`config.mk`:
```
export PLATFORM = asap7
export DESIGN_NAME = prog_loader_flat
export DESIGN_NICKNAME = d
export VERILOG_FILES = /design/src/rtl/prog_loader_pkg.sv /design/src/rtl/prog_loader_if.sv /design/src/rtl/prog_loader_magic.sv /design/src/rtl/prog_loader.sv /design/src/flat_wrapper.sv
export SDC_FILE = /design/constraint.sdc
export NUM_CORES = 1
export LEC_CHECK = 0
export BUFFER_PORTS_ARGS = -buffer_cell BUFx2_ASAP7_75t_R
export CAP_MARGIN = 15
export CORE_ASPECT_RATIO = 0.8
export CORE_UTILIZATION = 55
export CORNER = BC
export CTS_CLUSTER_SIZE = 10
export DETAILED_ROUTE_END_ITERATION = 16
export HOLD_SLACK_MARGIN = 15.0
export PLACE_DENSITY_LB_ADDON = 0.2
export RECOVER_POWER = 25
export REMOVE_ABC_BUFFERS = 1
export SLEW_MARGIN = 40
export SYNTH_ARGS = -nofsm -noshare
export SYNTH_HDL_FRONTEND = slang
export SYNTH_SLANG_ARGS = --single-unit
```
`constraint.sdc`:
```
# times in ps, capacitances in fF
create_clock -name clk -period 340 [get_ports clk]
set_clock_uncertainty 5 [all_clocks]
set_input_delay 17 -clock clk [delete_from_list [all_inputs] [get_ports clk]]
set_output_delay 17 -clock clk [all_outputs]
set_load 2 [all_outputs]
```
`src/rtl/prog_loader_pkg.sv`:
```
// Shared constants and types for the program loader: image magic, FSM states,
// checksum width.
package prog_loader_pkg;

  localparam logic [7:0] MAGIC_0 = 8'h41;
  localparam logic [7:0] MAGIC_1 = 8'h53;
  localparam logic [7:0] MAGIC_2 = 8'h52;
  localparam logic [7:0] MAGIC_3 = 8'h4D;

  localparam int CHK_WIDTH = 8;

  typedef enum logic [2:0] {
    ST_MAGIC,
    ST_LEN_LO,
    ST_LEN_HI,
    ST_PAYLOAD,
    ST_CHECK,
    ST_DONE,
    ST_ERROR
  } state_t;

  function automatic logic [7:0] magic_byte(input logic [1:0] idx);
    case (idx)
      2'd0:    magic_byte = MAGIC_0;
      2'd1:    magic_byte = MAGIC_1;
      2'd2:    magic_byte = MAGIC_2;
      default: magic_byte = MAGIC_3;
    endcase
  endfunction

endpackage

```
`src/rtl/prog_loader_if.sv`:
```
// Valid/ready byte stream from the host link into the loader.
interface prog_loader_if;
  logic [7:0] in_data;
  logic       in_valid;
  logic       in_ready;

  modport master (output in_data, output in_valid, input  in_ready);
  modport slave  (input  in_data, input  in_valid, output in_ready);
endinterface

```
`src/rtl/prog_loader_magic.sv`:
```
// Four-byte "ASRM" matcher; a mismatching 'A' restarts the match at index 1.
module prog_loader_magic
  import prog_loader_pkg::*;
(
  input  logic       clk,
  input  logic       reset,
  input  logic       clear,
  input  logic       accept,
  input  logic [7:0] byte_in,
  output logic       matched
);

  logic [1:0] idx;
  logic       hit;

  assign hit     = (byte_in == magic_byte(idx));
  assign matched = accept & hit & (idx == 2'd3);

  always_ff @(posedge clk or negedge reset) begin
    if (!reset) begin
      idx <= 2'd0;
    end else if (clear) begin
      idx <= 2'd0;
    end else if (accept) begin
      if (hit)
        idx <= idx + 2'd1;
      else
        idx <= (byte_in == MAGIC_0) ? 2'd1 : 2'd0;
    end
  end

endmodule

```
`src/rtl/prog_loader.sv`:
```
// Program loader: parses a magic/length/payload/checksum image from a byte
// stream, writes the payload into program RAM and releases the CPU on success.
//
//   state      | meaning
//   -----------+---------------------------------------------------
//   ST_MAGIC   | hunting for the 4-byte magic header
//   ST_LEN_LO  | next byte is the low length byte
//   ST_LEN_HI  | next byte is the high length byte, length checked
//   ST_PAYLOAD | writing payload bytes, summing the checksum
//   ST_CHECK   | next byte is the checksum byte
//   ST_DONE    | image loaded, CPU released
//   ST_ERROR   | bad length or checksum, CPU held
module prog_loader
  import prog_loader_pkg::*;
#(
  parameter int ADDR_WIDTH = 7,
  parameter int WORD_SIZE  = 8
) (
  input  logic                  clk,
  input  logic                  reset,
  prog_loader_if.slave          in_if,
  input  logic                  restart,
  output logic                  mem_wr_en,
  output logic [ADDR_WIDTH-1:0] mem_addr,
  output logic [WORD_SIZE-1:0]  mem_wr_data,
  output logic                  cpu_hold,
  output logic                  done,
  output logic                  error
);

  localparam int MAX_LEN = 1 << ADDR_WIDTH;
  localparam int LEN_W   = ADDR_WIDTH + 1;

  state_t                 state;
  logic [LEN_W-1:0]       rem;
  logic [ADDR_WIDTH-1:0]  addr_q;
  logic [CHK_WIDTH-1:0]   acc;
  logic [7:0]             len_lo;
  logic [15:0]            len_full;
  logic [CHK_WIDTH-1:0]   chk_sum;
  logic                   ready;
  logic                   accept;
  logic                   magic_matched;

  assign ready = (state == ST_MAGIC)   || (state == ST_LEN_LO) ||
                 (state == ST_LEN_HI)  || (state == ST_PAYLOAD) ||
                 (state == ST_CHECK);
  assign in_if.in_ready = ready;

  // A restart in the same cycle drops the byte even though it handshook.
  assign accept   = in_if.in_valid & ready & ~restart;
  assign len_full = {in_if.in_data, len_lo};
  assign chk_sum  = acc + in_if.in_data;

  prog_loader_magic u_magic (
    .clk     (clk),
    .reset   (reset),
    .clear   (restart),
    .accept  (accept && (state == ST_MAGIC)),
    .byte_in (in_if.in_data),
    .matched (magic_matched)
  );

  always_ff @(posedge clk or negedge reset) begin
    if (!reset) begin
      state       <= ST_MAGIC;
      rem         <= '0;
      addr_q      <= '0;
      acc         <= '0;
      len_lo      <= '0;
      mem_wr_en   <= 1'b0;
      mem_addr    <= '0;
      mem_wr_data <= '0;
      cpu_hold    <= 1'b1;
      done        <= 1'b0;
      error       <= 1'b0;
    end else begin
      mem_wr_en <= 1'b0;
      if (restart) begin
        state    <= ST_MAGIC;
        rem      <= '0;
        addr_q   <= '0;
        acc      <= '0;
        len_lo   <= '0;
        cpu_hold <= 1'b1;
        done     <= 1'b0;
        error    <= 1'b0;
      end else if (accept) begin
        case (state)
          ST_MAGIC: begin
            if (magic_matched) state <= ST_LEN_LO;
          end
          ST_LEN_LO: begin
            len_lo <= in_if.in_data;
            state  <= ST_LEN_HI;
          end
          ST_LEN_HI: begin
            addr_q <= '0;
            acc    <= '0;
            rem    <= len_full[LEN_W-1:0];
            if ({1'b0, len_full} > 17'(MAX_LEN)) begin
              state <= ST_ERROR;
              error <= 1'b1;
            end else if (len_full == 16'd0) begin
              state <= ST_CHECK;
            end else begin
              state <= ST_PAYLOAD;
            end
          end
          ST_PAYLOAD: begin
            mem_wr_en   <= 1'b1;
            mem_addr    <= addr_q;
            mem_wr_data <= in_if.in_data;
            acc         <= chk_sum;
            addr_q      <= addr_q + ADDR_WIDTH'(1);
            rem         <= rem - LEN_W'(1);
            if (rem == LEN_W'(1)) state <= ST_CHECK;
          end
          ST_CHECK: begin
            if (chk_sum == '0) begin
              state    <= ST_DONE;
              done     <= 1'b1;
              cpu_hold <= 1'b0;
            end else begin
              state <= ST_ERROR;
              error <= 1'b1;
            end
          end
          default: ;
        endcase
      end
    end
  end

endmodule

```
`src/flat_wrapper.sv`:
```
// flat-port wrapper written by rule: the top's interface ports become plain ports
module prog_loader_flat import prog_loader_pkg::*;
#(
  parameter int ADDR_WIDTH = 7,
  parameter int WORD_SIZE  = 8
)
  (clk, reset, restart, mem_wr_en, mem_addr, mem_wr_data, cpu_hold, done, error, in_if_in_data, in_if_in_valid, in_if_in_ready);
  prog_loader_if in_if_i ();
  input  logic clk;
  input  logic reset;
  input  logic restart;
  output logic mem_wr_en;
  output logic [ADDR_WIDTH-1:0] mem_addr;
  output logic [WORD_SIZE-1:0] mem_wr_data;
  output logic cpu_hold;
  output logic done;
  output logic error;
  input wire logic [$bits(in_if_i.in_data)-1:0] in_if_in_data;
  input wire logic [$bits(in_if_i.in_valid)-1:0] in_if_in_valid;
  output wire logic [$bits(in_if_i.in_ready)-1:0] in_if_in_ready;
  assign in_if_i.in_data = in_if_in_data;
  assign in_if_i.in_valid = in_if_in_valid;
  assign in_if_in_ready = in_if_i.in_ready;
  prog_loader #(.ADDR_WIDTH(ADDR_WIDTH), .WORD_SIZE(WORD_SIZE)) u_core (.clk(clk), .reset(reset), .in_if(in_if_i), .restart(restart), .mem_wr_en(mem_wr_en), .mem_addr(mem_addr), .mem_wr_data(mem_wr_data), .cpu_hold(cpu_hold), .done(done), .error(error));
endmodule
```
# ---- Yosys cells after proc, flatten, opt, wreduce, memory -nomap -nowiden
# Cells that the tools add are included.
dict set report totals {
  elab_cells 100
  register_bits 55
  inputBits 12
}
dict set report op_classes {
  order_cmp 1
  mux 41
  n_addsub 4
  bitwise 5
  reduce_logical 23
  n_eq_ne 14
}
# op count
set ops {}
lappend ops {{8-bit 2-to-1 mux} 7}
lappend ops {{8-bit case mux with 2 select lines} 2}
lappend ops {{3-bit 2-to-1 mux} 6}
lappend ops {{16-bit by 8-bit greater-than comparator with 1-bit output (second input constant)} 1}
lappend ops {{16-bit zero test} 1}
lappend ops {{1-bit 2-to-1 mux} 16}
lappend ops {{3-bit case mux with 5 select lines} 1}
lappend ops {{5-bit case mux with 3 select lines} 1}
lappend ops {{7-bit 2-to-1 mux} 2}
lappend ops {{7-bit case mux with 2 select lines} 1}
lappend ops {{2-bit nonzero test} 5}
lappend ops {{3-bit != test (second input constant)} 3}
lappend ops {{8-bit adder} 1}
lappend ops {{8-bit by 1-bit == test with 1-bit output (second input constant)} 1}
lappend ops {{8-bit by 7-bit == test with 1-bit output} 1}
lappend ops {{8-bit by 7-bit == test with 1-bit output (second input constant)} 1}
lappend ops {{8-bit zero test} 1}
lappend ops {{2-bit 2-to-1 mux} 4}
lappend ops {{4-bit AND reduction} 2}
lappend ops {{8-bit by 1-bit subtractor with 8-bit output (second input constant)} 1}
lappend ops {{7-bit by 1-bit adder with 7-bit output (second input constant)} 1}
lappend ops {{3-bit by 2-bit == test with 1-bit output (second input constant)} 2}
lappend ops {{3-bit AND reduction} 2}
lappend ops {{3-bit nonzero test} 2}
lappend ops {{15 further kinds} 23}

# ---- Logic depth before layout (Yosys ltp)
# Gate-level depths: netlist of run 1.
dict set report depth {
  ltp_word 14
  mapped_depth 10
}

# ---- By module
# From an unflattened synthesis of run 1, not the netlist that was laid out.
dict set report hier_totals {
  hier_cells 366
  hier_area_um2 50.403
}
# module instances seq_area_each_um2 cells_per_inst area_per_inst_um2
set by_module_without_submodules {}
lappend by_module_without_submodules {prog_loader 1 20.091 329 46.335}
lappend by_module_without_submodules {prog_loader_magic 1 0.758 37 4.068}

# ---- Least setup slack after synthesis of run 1
# Ideal clock, no wire load.
dict set report synth_path {
  kind {reg-to-reg}
  start {reg u_core.acc[0]}
  end {reg u_core.error}
  setup_slack_ps 89.7
  arrival_ps 230.4
  stages_incl_launch_ff 11
  required_ps 320.1
  path_cell_list {DFFASRHQNx1 -> INVx1 -> NAND2x1 -> FAx1 -> MAJx2 -> AO221x1 -> AND2x2 -> XNOR2x2 -> AND2x2 -> NAND3x2 -> AO32x2}
}
dict set report synth_between {
  elab_chain_cells 4
}
# element line_no
set synth_rtl {}
lappend synth_rtl {{from (decl)} prog_loader.sv:37} ;# logic [CHK_WIDTH-1:0] acc;
lappend synth_rtl {{from (signal assigned)} prog_loader.sv:114} ;# acc <= chk_sum;
lappend synth_rtl {{8-bit adder} prog_loader.sv:53} ;# assign chk_sum = acc + in_if.in_data;
lappend synth_rtl {{8-bit zero test} prog_loader.sv:120} ;# if (chk_sum == '0) begin
lappend synth_rtl {{3-bit != test (no line)} --}
lappend synth_rtl {{4-bit AND reduction (no line)} --}
lappend synth_rtl {{to (signal assigned)} prog_loader.sv:76} ;# error <= 1'b0;
lappend synth_rtl {{to (signal assigned)} prog_loader.sv:87} ;# error <= 1'b0;
lappend synth_rtl {{to (signal assigned)} prog_loader.sv:126} ;# error <= 1'b1;
lappend synth_rtl {{to (decl)} prog_loader.sv:28} ;# output logic error
# Every way passes these cells.
# A chain may end at the register's enable or synchronous reset.

# ---- Worst setup path after layout of run 1
# Ends and elaborated chain as after synthesis.

==> results of run 1 <==
-- cell families after synthesis --
group | count (synthesis) | synth area share
AO/OA/AOI/OAI | 103 | 0.224
other | 1 | 0.000862
XOR/XNOR | 18 | 0.0572
AND/OR/NAND/NOR | 114 | 0.211
flip-flops | 55 | 0.411
adder cells (fa/ha/maj) | 6 | 0.0169
buffers and inverters | 70 | 0.0787
-- per-layer routing --
metal	GRT usage	part of all wire	vias to the layer above
M1	-	-	1395
M2	0.217	0.39	2099
M3	0.189	0.49	213
M4	0.0252	0.10	21
M5	0.0165	0.019	0
M6	0	0	0
M7	0	0	-
-- placed cells by master, fill, tap and decap left out, types with 2 or more instances in the layout --
master       netlist  final
AND2x2            24     24
AND3x1            13     13
AND4x1             7      7
AND4x2             2      2
AND5x1             4      4
AO21x1            32     32
AO221x1            2      2
AOI21x1            8      8
BUFx2             10     62
BUFx3              8      2
BUFx4              0      5
DFFASRHQNx1       55     55
INVx1             45     45
INVx2              4      4
INVx5              1      3
MAJx2              5      5
NAND2x1           34     34
NOR2x1            10     10
OA211x2           13     13
OA21x2            19     19
OAI21x1           10     10
OAI22x1           10     10
OR2x2              3      3
OR3x1             10     10
OR4x1              4      4
TIEHIx1            1     55
XNOR2x2           10     10
XOR2x2             7      7
-- how the worst max path moves through the flow --
stage,from,endpoint,slack (ps),cells after the start
floorplan,u_core.state[2]$_DFFE_PN0P_,u_core.addr_q[2]$_DFFE_PN0P_,18,6
global placement,u_core.acc[0]$_DFFE_PN0P_,u_core.error$_DFFE_PN0P_,82,10
detailed placement,u_core.acc[0]$_DFFE_PN0P_,u_core.error$_DFFE_PN0P_,78,10
CTS,u_core.acc[0]$_DFFE_PN0P_,u_core.error$_DFFE_PN0P_,77,10
global route,u_core.acc[0]$_DFFE_PN0P_,u_core.error$_DFFE_PN0P_,68,10
finish,u_core.acc[0]$_DFFE_PN0P_,u_core.error$_DFFE_PN0P_,76,10
-- what timing repair did --
action	in CTS	in global routing
endpoints found under the hold margin	75	0
endpoints found under the setup margin	0	0
hold buffers	30	0
-- sequential cells by signal (all words and copies together), names as in the netlist, 2 cells and up --
register and count:
u_core.acc 8, u_core.addr_q 7, u_core.len_lo 8, u_core.mem_addr 7
u_core.mem_wr_data 8, u_core.rem 8, u_core.state 3, u_core.u_magic.idx 2
-- through the flow --
step                      area (sq um)  hold slack (ps)  power [mW]  cells
after floorplan                   51.4            -13.8       0.206    401
after global placement            55.8             34.4       0.226    497
after detailed placement          55.8             34.5       0.227    497
after CTS                         58.7             15.2       0.360    535
after global routing              58.7             15.3       0.370    535
final                             58.7             14.9       0.359    535
-- power breakdown --
part / internal, mW / switching (mW)
Combinational: 0.0337 / 0.0422
Clock: 0.0425 / 0.0858
Sequential: 0.150 / 0.00476
-- cell type report --
class                      count  share of cell area
multi-input combinational    241               0.441
sequential                    55               0.355
timing repair buffer          64              0.0800
tie                           55              0.0410
inverter                      50              0.0392
tap                           62              0.0308
clock buffer                   5             0.00869
clock inverter                 3             0.00472
-- worst max-delay path: stages, from the launching register on --
cell and delay, ps:
DFFASRHQNx1 53, INVx1 15, NAND2x1 10, FAx1 25, MAJx2 25, AO221x1 17
AND2x2 15, XNOR2x2 27, AND2x2 18, NAND3x2 17, AO32x2 24
==> impl_metrics.toml, run 1 <==
[detailed_routing]
routed_wl_um = 990
wl_m2_um = 386
wl_m4_um = 100
wl_m3_um = 484
drt_iter0_markers = 121
detail-route-antenna-nets = 0
drc = 0
first_pass_iters = 4
vias = 3728
wl_per_cell_um = 1.85
vias_per_cell = 6.97

[pwr]
vdd.ir_drop.worst_mv = 3.66
power.density_mw_per_mm2 = 6110
p_leak_nw = 30.9

[placed_design]
dp_hpwl_um = 691
io_buffers = 31
finalWeightedCongestion = 0.584
place_ws_ps = 78.3

[floorplan]
die_y_um = 10.6
initial_utilization = 0.567
core_region_area_sq_um = 89.5
die_w_um = 12.7
rows = 31
num_io_pins = 32
dieArea_sq_um = 135

[cts]
insertion_delay_ps = 46
cts_buffers = 5
postCtsSetupBuffers = 0
h-tree-depth = 2
cts_tree = "done"
cts_resized = 0
clock_path_buffers = 2
clk_pin_slew_ps = 26
cts_sinks = 55
cts-root-buf = "BUFx4"

[hold_path]
whs_endpoint = "u_core.error$_DFFE_PN0P_"
min_from = "in_if_in_valid"
min_path_cells = 4
hold_class = "input pin to flip-flop"

[timing]
fin_ws_ps = 75.8
min_period_over_period = 0.777
fin_tns_setup_ps = 0
max_freq_mhz = 3790
drv_slew = 0
finalHoldViolCount = 0
grt_setup_unrepaired = "false"
setup_viol = 0
fin_crit_ps = 264
max_slew.worst_pin.slew_ps = 130
slew_headroom = 0.593

[grt]
grt_pass1_vias = 3454
grt_max_degree = 40
grt_first_pass_wirelength_um = 1620
grt_overflow_total = 0
grtUsageTotal = 0.0920

[critical_path]
end_kind = "flip-flop"
rr_startpoint = "u_core.acc[0]$_DFFE_PN0P_"
crit_arrival_ps = 293
path_class = "flip-flop to flip-flop"
ff2ff_path_depth = 10
crit_path_start_kind = "flip-flop"
cp_data_required_time_ps = 369
cp_max_fo = 4
r2r-end = "u_core.error$_DFFE_PN0P_"
r2r_slack_ps = 76

[synth]
yosysMostFrequentCell = "DFFASRHQNx1"
syn_area_sq_um = 50.8
syn_avg_cell_area_sq_um = 0.138
ys_warn_count = 1
synth_flop_cell = "DFFASRHQNx1"
ys_ff_latch = 55
synth_cell_types = 43
synth_async_sr_flop_share = 1.00
synth_area_leader_cell = "DFFASRHQNx1"
synth_area_leaders = "DFFASRHQNx1, NAND2x1, AO21x1, AND2x2, INVx1"
synth.top_cell.area_share = 0.411
yosysSeqAreaShare = 0.411
synthesis.instances = 367
synth_commonest_cells = "DFFASRHQNx1, INVx1, NAND2x1"

[cells_and_area]
nets = 485
multiInputGateArea_sq_um = 25.9
antenna_cells = 0
ff_latch_area_sq_um = 20.8
fin_util = 0.656
synthToLayoutAreaGrowth_pct = 15.7
num-fill-cells = 501
drive_gt1_frac = 0.355

[job]
drv_cap = 0

[run_status]
status = "finished, final reports clean"
(Power assumes the default switching activity.)
==> run 2, diff against run 1 <==
- clock period: 340 -> 251 ps (I/O delays scaled with it)
==> impl_metrics.toml, run 2 (synthesized netlist as in run 1, its figures left out) <==
[run_status]
status = "complete, but fails checks"
violations = "negative setup slack"

[detailed_routing]
detail-route-antenna-nets = 0
wl_per_cell_um = 1.83
drt_iter0_markers = 71
vias_per_cell = 6.90
routed_wl_um = 998
drc = 0
vias = 3758
first_pass_iters = 4

[cells_and_area]
synthToLayoutAreaGrowth_pct = 18.3
num-fill-cells = 478
final_cell_mix = "BUFx2, DFFASRHQNx1, TIEHIx1"
nets = 495
ff_latch_area_sq_um = 20.8
drive_gt1_frac = 0.369
final_common_cell = "BUFx2"
antenna_cells = 0
multiInputGateArea_sq_um = 25.9

[critical_path]
crit_path_cell_trace = "INVx1, NAND2x1, FAx1, MAJx2, AO221x1, AND2x2, XNOR2x2, AND2x4, NAND3x2, AO32x2"
cp_max_fo = 4
cp_data_required_time_ps = 279
r2r_slack_ps = -2
path_class = "flip-flop to flip-flop"
cp.buffers_inverters = 1
end_kind = "flip-flop"
max_stage_delay_ps = 46
cpMaxStageDelayCell = "DFFASRHQNx1"
crit_family = "simple AND/OR/NAND/NOR gates"
crit_arrival_ps = 281
crit_path_start_kind = "flip-flop"

[cts]
cts_tree = "done"
clk_pin_slew_ps = 23
clock_path_buffers = 2
cts_buffers = 5
postCtsSetupBuffers = 0
h-tree-depth = 2
cts_sinks = 55
insertion_delay_ps = 45
cts-root-buf = "BUFx4"

[timing]
setup_viol = 1
finalHoldViolCount = 0
min_period_over_period = 1.01
grt_setup_unrepaired = "true"
max_freq_mhz = 3960
fin_ws_ps = -1.64
drv_slew = 0
slew_headroom = 0.607
fin_hold_ws_ps = 15.8
max_slew.worst_pin.slew_ps = 126
fin_crit_ps = 253

[job]
drv_cap = 0

[grt]
grt_max_degree = 35
grt_overflow_total = 0
grt_first_pass_wirelength_um = 1650
grt_pass1_vias = 3450
grtUsageTotal = 0.0933

[floorplan]
rows = 31
die_y_um = 10.6
die_w_um = 12.7
num_io_pins = 32
core_region_area_sq_um = 89.5
dieArea_sq_um = 135
initial_utilization = 0.567

[pwr]
p_clk_frac = 0.364
p_int_uw = 309
switching_power_uw = 185
power_frac_seq = 0.424
pwr-share-comb = 0.212
power_uw = 493
netSwitchingFraction = 0.374
p_leak_nw = 32.0
power.density_mw_per_mm2 = 8220
vdd.ir_drop.worst_mv = 4.20

[placed_design]
finalWeightedCongestion = 0.565
dp_hpwl_um = 694
io_buffers = 31
place_ws_ps = 1.54

[hold_path]
hold_class = "input pin to flip-flop"
-- run 2: cell types whose count changed in the layout (fill, tap and decap cells not counted), sizes merged --
cell,delta
BUF,+10
CKINVDC,+2
INV,-2
-- run 2: metal layers --
layer / wire [um] / global-route usage
M2: 384 / 0.223
M3: 494 / 0.195
M4: 99 / 0.0196
M5: 20 / 0.0156
M6: 0 / 0
M7: 0 / 0
-- run 2: final cells by class --
class / count / share of cell area
tie cells: 55 / 0.0401
multi-input cells: 241 / 0.432
flip-flops and latches: 55 / 0.347
clock buffers: 5 / 0.00850
clock inverters: 3 / 0.0121
well taps: 62 / 0.0301
repair buffers: 74 / 0.0918
inverters: 50 / 0.0384
-- run 2: path summary, 6_finish.rpt --
path	start	end	cells after the start
min reg2reg	u_core.mem_addr[2]$_DFFE_PN0P_	u_core.mem_addr[2]$_DFFE_PN0P_	1
min	in_if_in_data[6]	u_core.len_lo[6]$_DFFE_PN0P_	4
min in group asynchronous	reset	u_core.len_lo[0]$_DFFE_PN0P_	6
max	u_core.acc[0]$_DFFE_PN0P_	u_core.error$_DFFE_PN0P_	10
max reg2reg	u_core.acc[0]$_DFFE_PN0P_	u_core.error$_DFFE_PN0P_	10
max in group asynchronous	reset	u_core.cpu_hold$_DFFE_PN1P_	6
-- run 2: per-stage QoR --
| stage | cells | util | instance area, sq um | TNS (ps) |
|---|---|---|---|---|
| floorplan | 401 | - | 51.4 | -1359 |
| global placement | 503 | 0.630 | 56.3 | 0 |
| detailed placement | 503 | 0.630 | 56.3 | 0 |
| CTS | 545 | 0.672 | 60.1 | 0 |
| global route | 545 | 0.671 | 60.0 | -6.00 |
| finish | 545 | 0.671 | 60.0 | -1.64 |
-- run 2: power groups by stage --
stage          clock, mW  sequential (mW)  combinational, mW
3_5_place_dp           0            0.216             0.0935
3_3_place_gp           0            0.216             0.0928
6_report           0.180            0.209              0.105
4_1_cts            0.182            0.209              0.105
2_1_floorplan          0            0.215             0.0641
5_1_grt            0.192            0.210              0.110
-- run 2: what timing repair did --
item,CTS,global route
pin swaps,0,1
hold buffers,34,0
hold endpoints to repair,70,0
endpoints found under the setup margin,1,4
gates resized for setup,1,0
-- run 2: worst min-delay path, cell delays in order --
cell,delay (ps)
BUFx2,10
BUFx2,17
BUFx2,18
OA211x2,22
==> run 3, diff against run 2 <==
- CORE_UTILIZATION: 55 -> 30
==> impl_metrics.toml, run 3 (synthesized netlist as in run 1, its figures left out) <==
[grt]
grt_overflow_total = 0
gr-max-usage-layer = "M2"
grt_use_m3 = 0.120
grt_first_pass_wirelength_um = 1780
grt_max_degree = 36
grt_pass1_vias = 3488
grtUsageTotal = 0.0620
use_m4 = 0.0163
use_m2 = 0.152

[pwr]
p_clk_frac = 0.385
power_uw = 511
switching_power_uw = 180
p_leak_nw = 32.5
power.density_mw_per_mm2 = 8410
power_frac_seq = 0.409
netSwitchingFraction = 0.353
p_int_uw = 331
pwr-share-comb = 0.206
vdd.ir_drop.worst_mv = 3.62

[job]
drv_cap = 0

[critical_path]
cpMaxStageDelayCell = "DFFASRHQNx1"
end_kind = "flip-flop"
max_stage_delay_ps = 59
crit_path_cell_trace = "OA211x2, OR3x2, OA21x2, AO21x2, XNOR2x1, NAND3x2, AO32x2"
cp_data_required_time_ps = 280
cp.buffers_inverters = 0
crit_family = "compound AO/OA/AOI/OAI gates"
path_class = "flip-flop to flip-flop"
crit_path_start_kind = "flip-flop"
r2r_slack_ps = 1
crit_start = "u_core.acc[1]$_DFFE_PN0P_"
crit_arrival_ps = 279
cp_max_fo = 4
rr_startpoint = "u_core.acc[1]$_DFFE_PN0P_"

[floorplan]
die_w_um = 16.5
dieArea_sq_um = 226
core_region_area_sq_um = 164
die_y_um = 13.6
num_io_pins = 32
rows = 42
initial_utilization = 0.309

[hold_path]
min_from = "in_if_in_data[2]"
hold_class = "input pin to flip-flop"

[timing]
slew_headroom = 0.619
setup_viol = 0
fin_hold_ws_ps = 15.9
drv_slew = 0
finalHoldViolCount = 0
max_slew.worst_pin.slew_ps = 122
max_freq_mhz = 4010
grt_setup_unrepaired = "true"
min_period_over_period = 0.995
fin_tns_setup_ps = 0
fin_crit_ps = 250

[placed_design]
dp_hpwl_um = 752
io_buffers = 31
dpl_cell_area_sq_um = 57.1
finalWeightedCongestion = 0.553

[detailed_routing]
vias = 3738
wl_m2_um = 505
wl_m3_um = 512
wl_per_cell_um = 1.95
drc = 0
first_pass_iters = 4
wl_m4_um = 75
detail-route-antenna-nets = 0
drt_iter0_markers = 77
routed_wl_um = 1120
vias_per_cell = 6.53

[cells_and_area]
num-fill-cells = 841
synthToLayoutAreaGrowth_pct = 19.7
final_common_cell = "BUFx2"
postLayoutCellArea_sq_um = 60.8
fin_util = 0.370
antenna_cells = 0
drive_gt1_frac = 0.375
final_cell_mix = "BUFx2, DFFASRHQNx1, TIEHIx1"
nets = 500

[run_status]
status = "finished, final reports clean"

[cts]
cts_sinks = 55
cts-root-buf = "BUFx4"
clock_path_buffers = 2
h-tree-depth = 2
insertion_delay_ps = 46
cts_tree = "done"
clk_pin_slew_ps = 24
cts_buffers = 5
-- run 3: changes by cell type in the layout (fill, tap and decap cells not counted), sizes merged --
cell / change
INV: +1
CKINVDC: -2
BUF: +6
-- run 3: metal layers --
metal  part of all wire  up-vias
M5                0.021        0
M3                 0.46      157
M7                    0        -
M6                    0        0
M1                    -     1426
M4                0.067       24
M2                 0.45     2131
-- run 3: worst register-to-register path, stage by stage, from the launching register on --
cell and delay [ps]:
DFFASRHQNx1 59, OA211x2 38, OR3x2 29, OA21x2 21
AO21x2 19, XNOR2x1 24, NAND3x2 19, AO32x2 25
-- run 3: area by class of cell --
cell class | instances | area, sq um | area share
clock buffer | 6 | 0.744 | 0.0122
clock inverter | 2 | 0.175 | 0.00288
inverter | 50 | 2.30 | 0.0379
multi-input combinational | 241 | 25.9 | 0.427
sequential | 55 | 20.8 | 0.343
tap | 84 | 2.45 | 0.0403
tie | 55 | 2.41 | 0.0396
timing repair buffer | 79 | 5.90 | 0.0972
-- run 3: per-stage QoR --
stage	setup WS, ps	cells
5_1_grt	-5.80	572
3_5_place_dp	2.36	526
2_1_floorplan	-71.0	401
3_3_place_gp	3.33	526
6_report	1.35	572
4_1_cts	1.32	571
-- run 3: timing repair --
| action | in CTS | in global routing |
|---|---|---|
| pin swaps | 0 | 1 |
| resized for setup | 1 | 0 |
| setup buffers | 0 | 1 |
| hold buffers | 37 | 0 |
| endpoints found under the hold margin | 70 | 0 |
| setup endpoints to repair | 1 | 4 |
-- run 3: path summary, 6_finish.rpt --
check	depth (start not counted)	end
worst max-delay path	7	u_core.error$_DFFE_PN0P_
worst min-delay path	4	u_core.len_lo[2]$_DFFE_PN0P_
worst max register to register	7	u_core.error$_DFFE_PN0P_
worst min register to register	1	u_core.mem_addr[2]$_DFFE_PN0P_
max in group asynchronous	7	u_core.addr_q[6]$_DFFE_PN0P_
min in group asynchronous	7	u_core.cpu_hold$_DFFE_PN1P_
-- run 3: power groups by stage --
stage / Clock (mW) / Combinational (mW) / Sequential, mW
after global routing: 0.211 / 0.112 / 0.210
after CTS: 0.201 / 0.107 / 0.209
after floorplan: 0 / 0.0641 / 0.215
after global placement: 0 / 0.0943 / 0.216
final: 0.196 / 0.105 / 0.209
after detailed placement: 0 / 0.0944 / 0.216
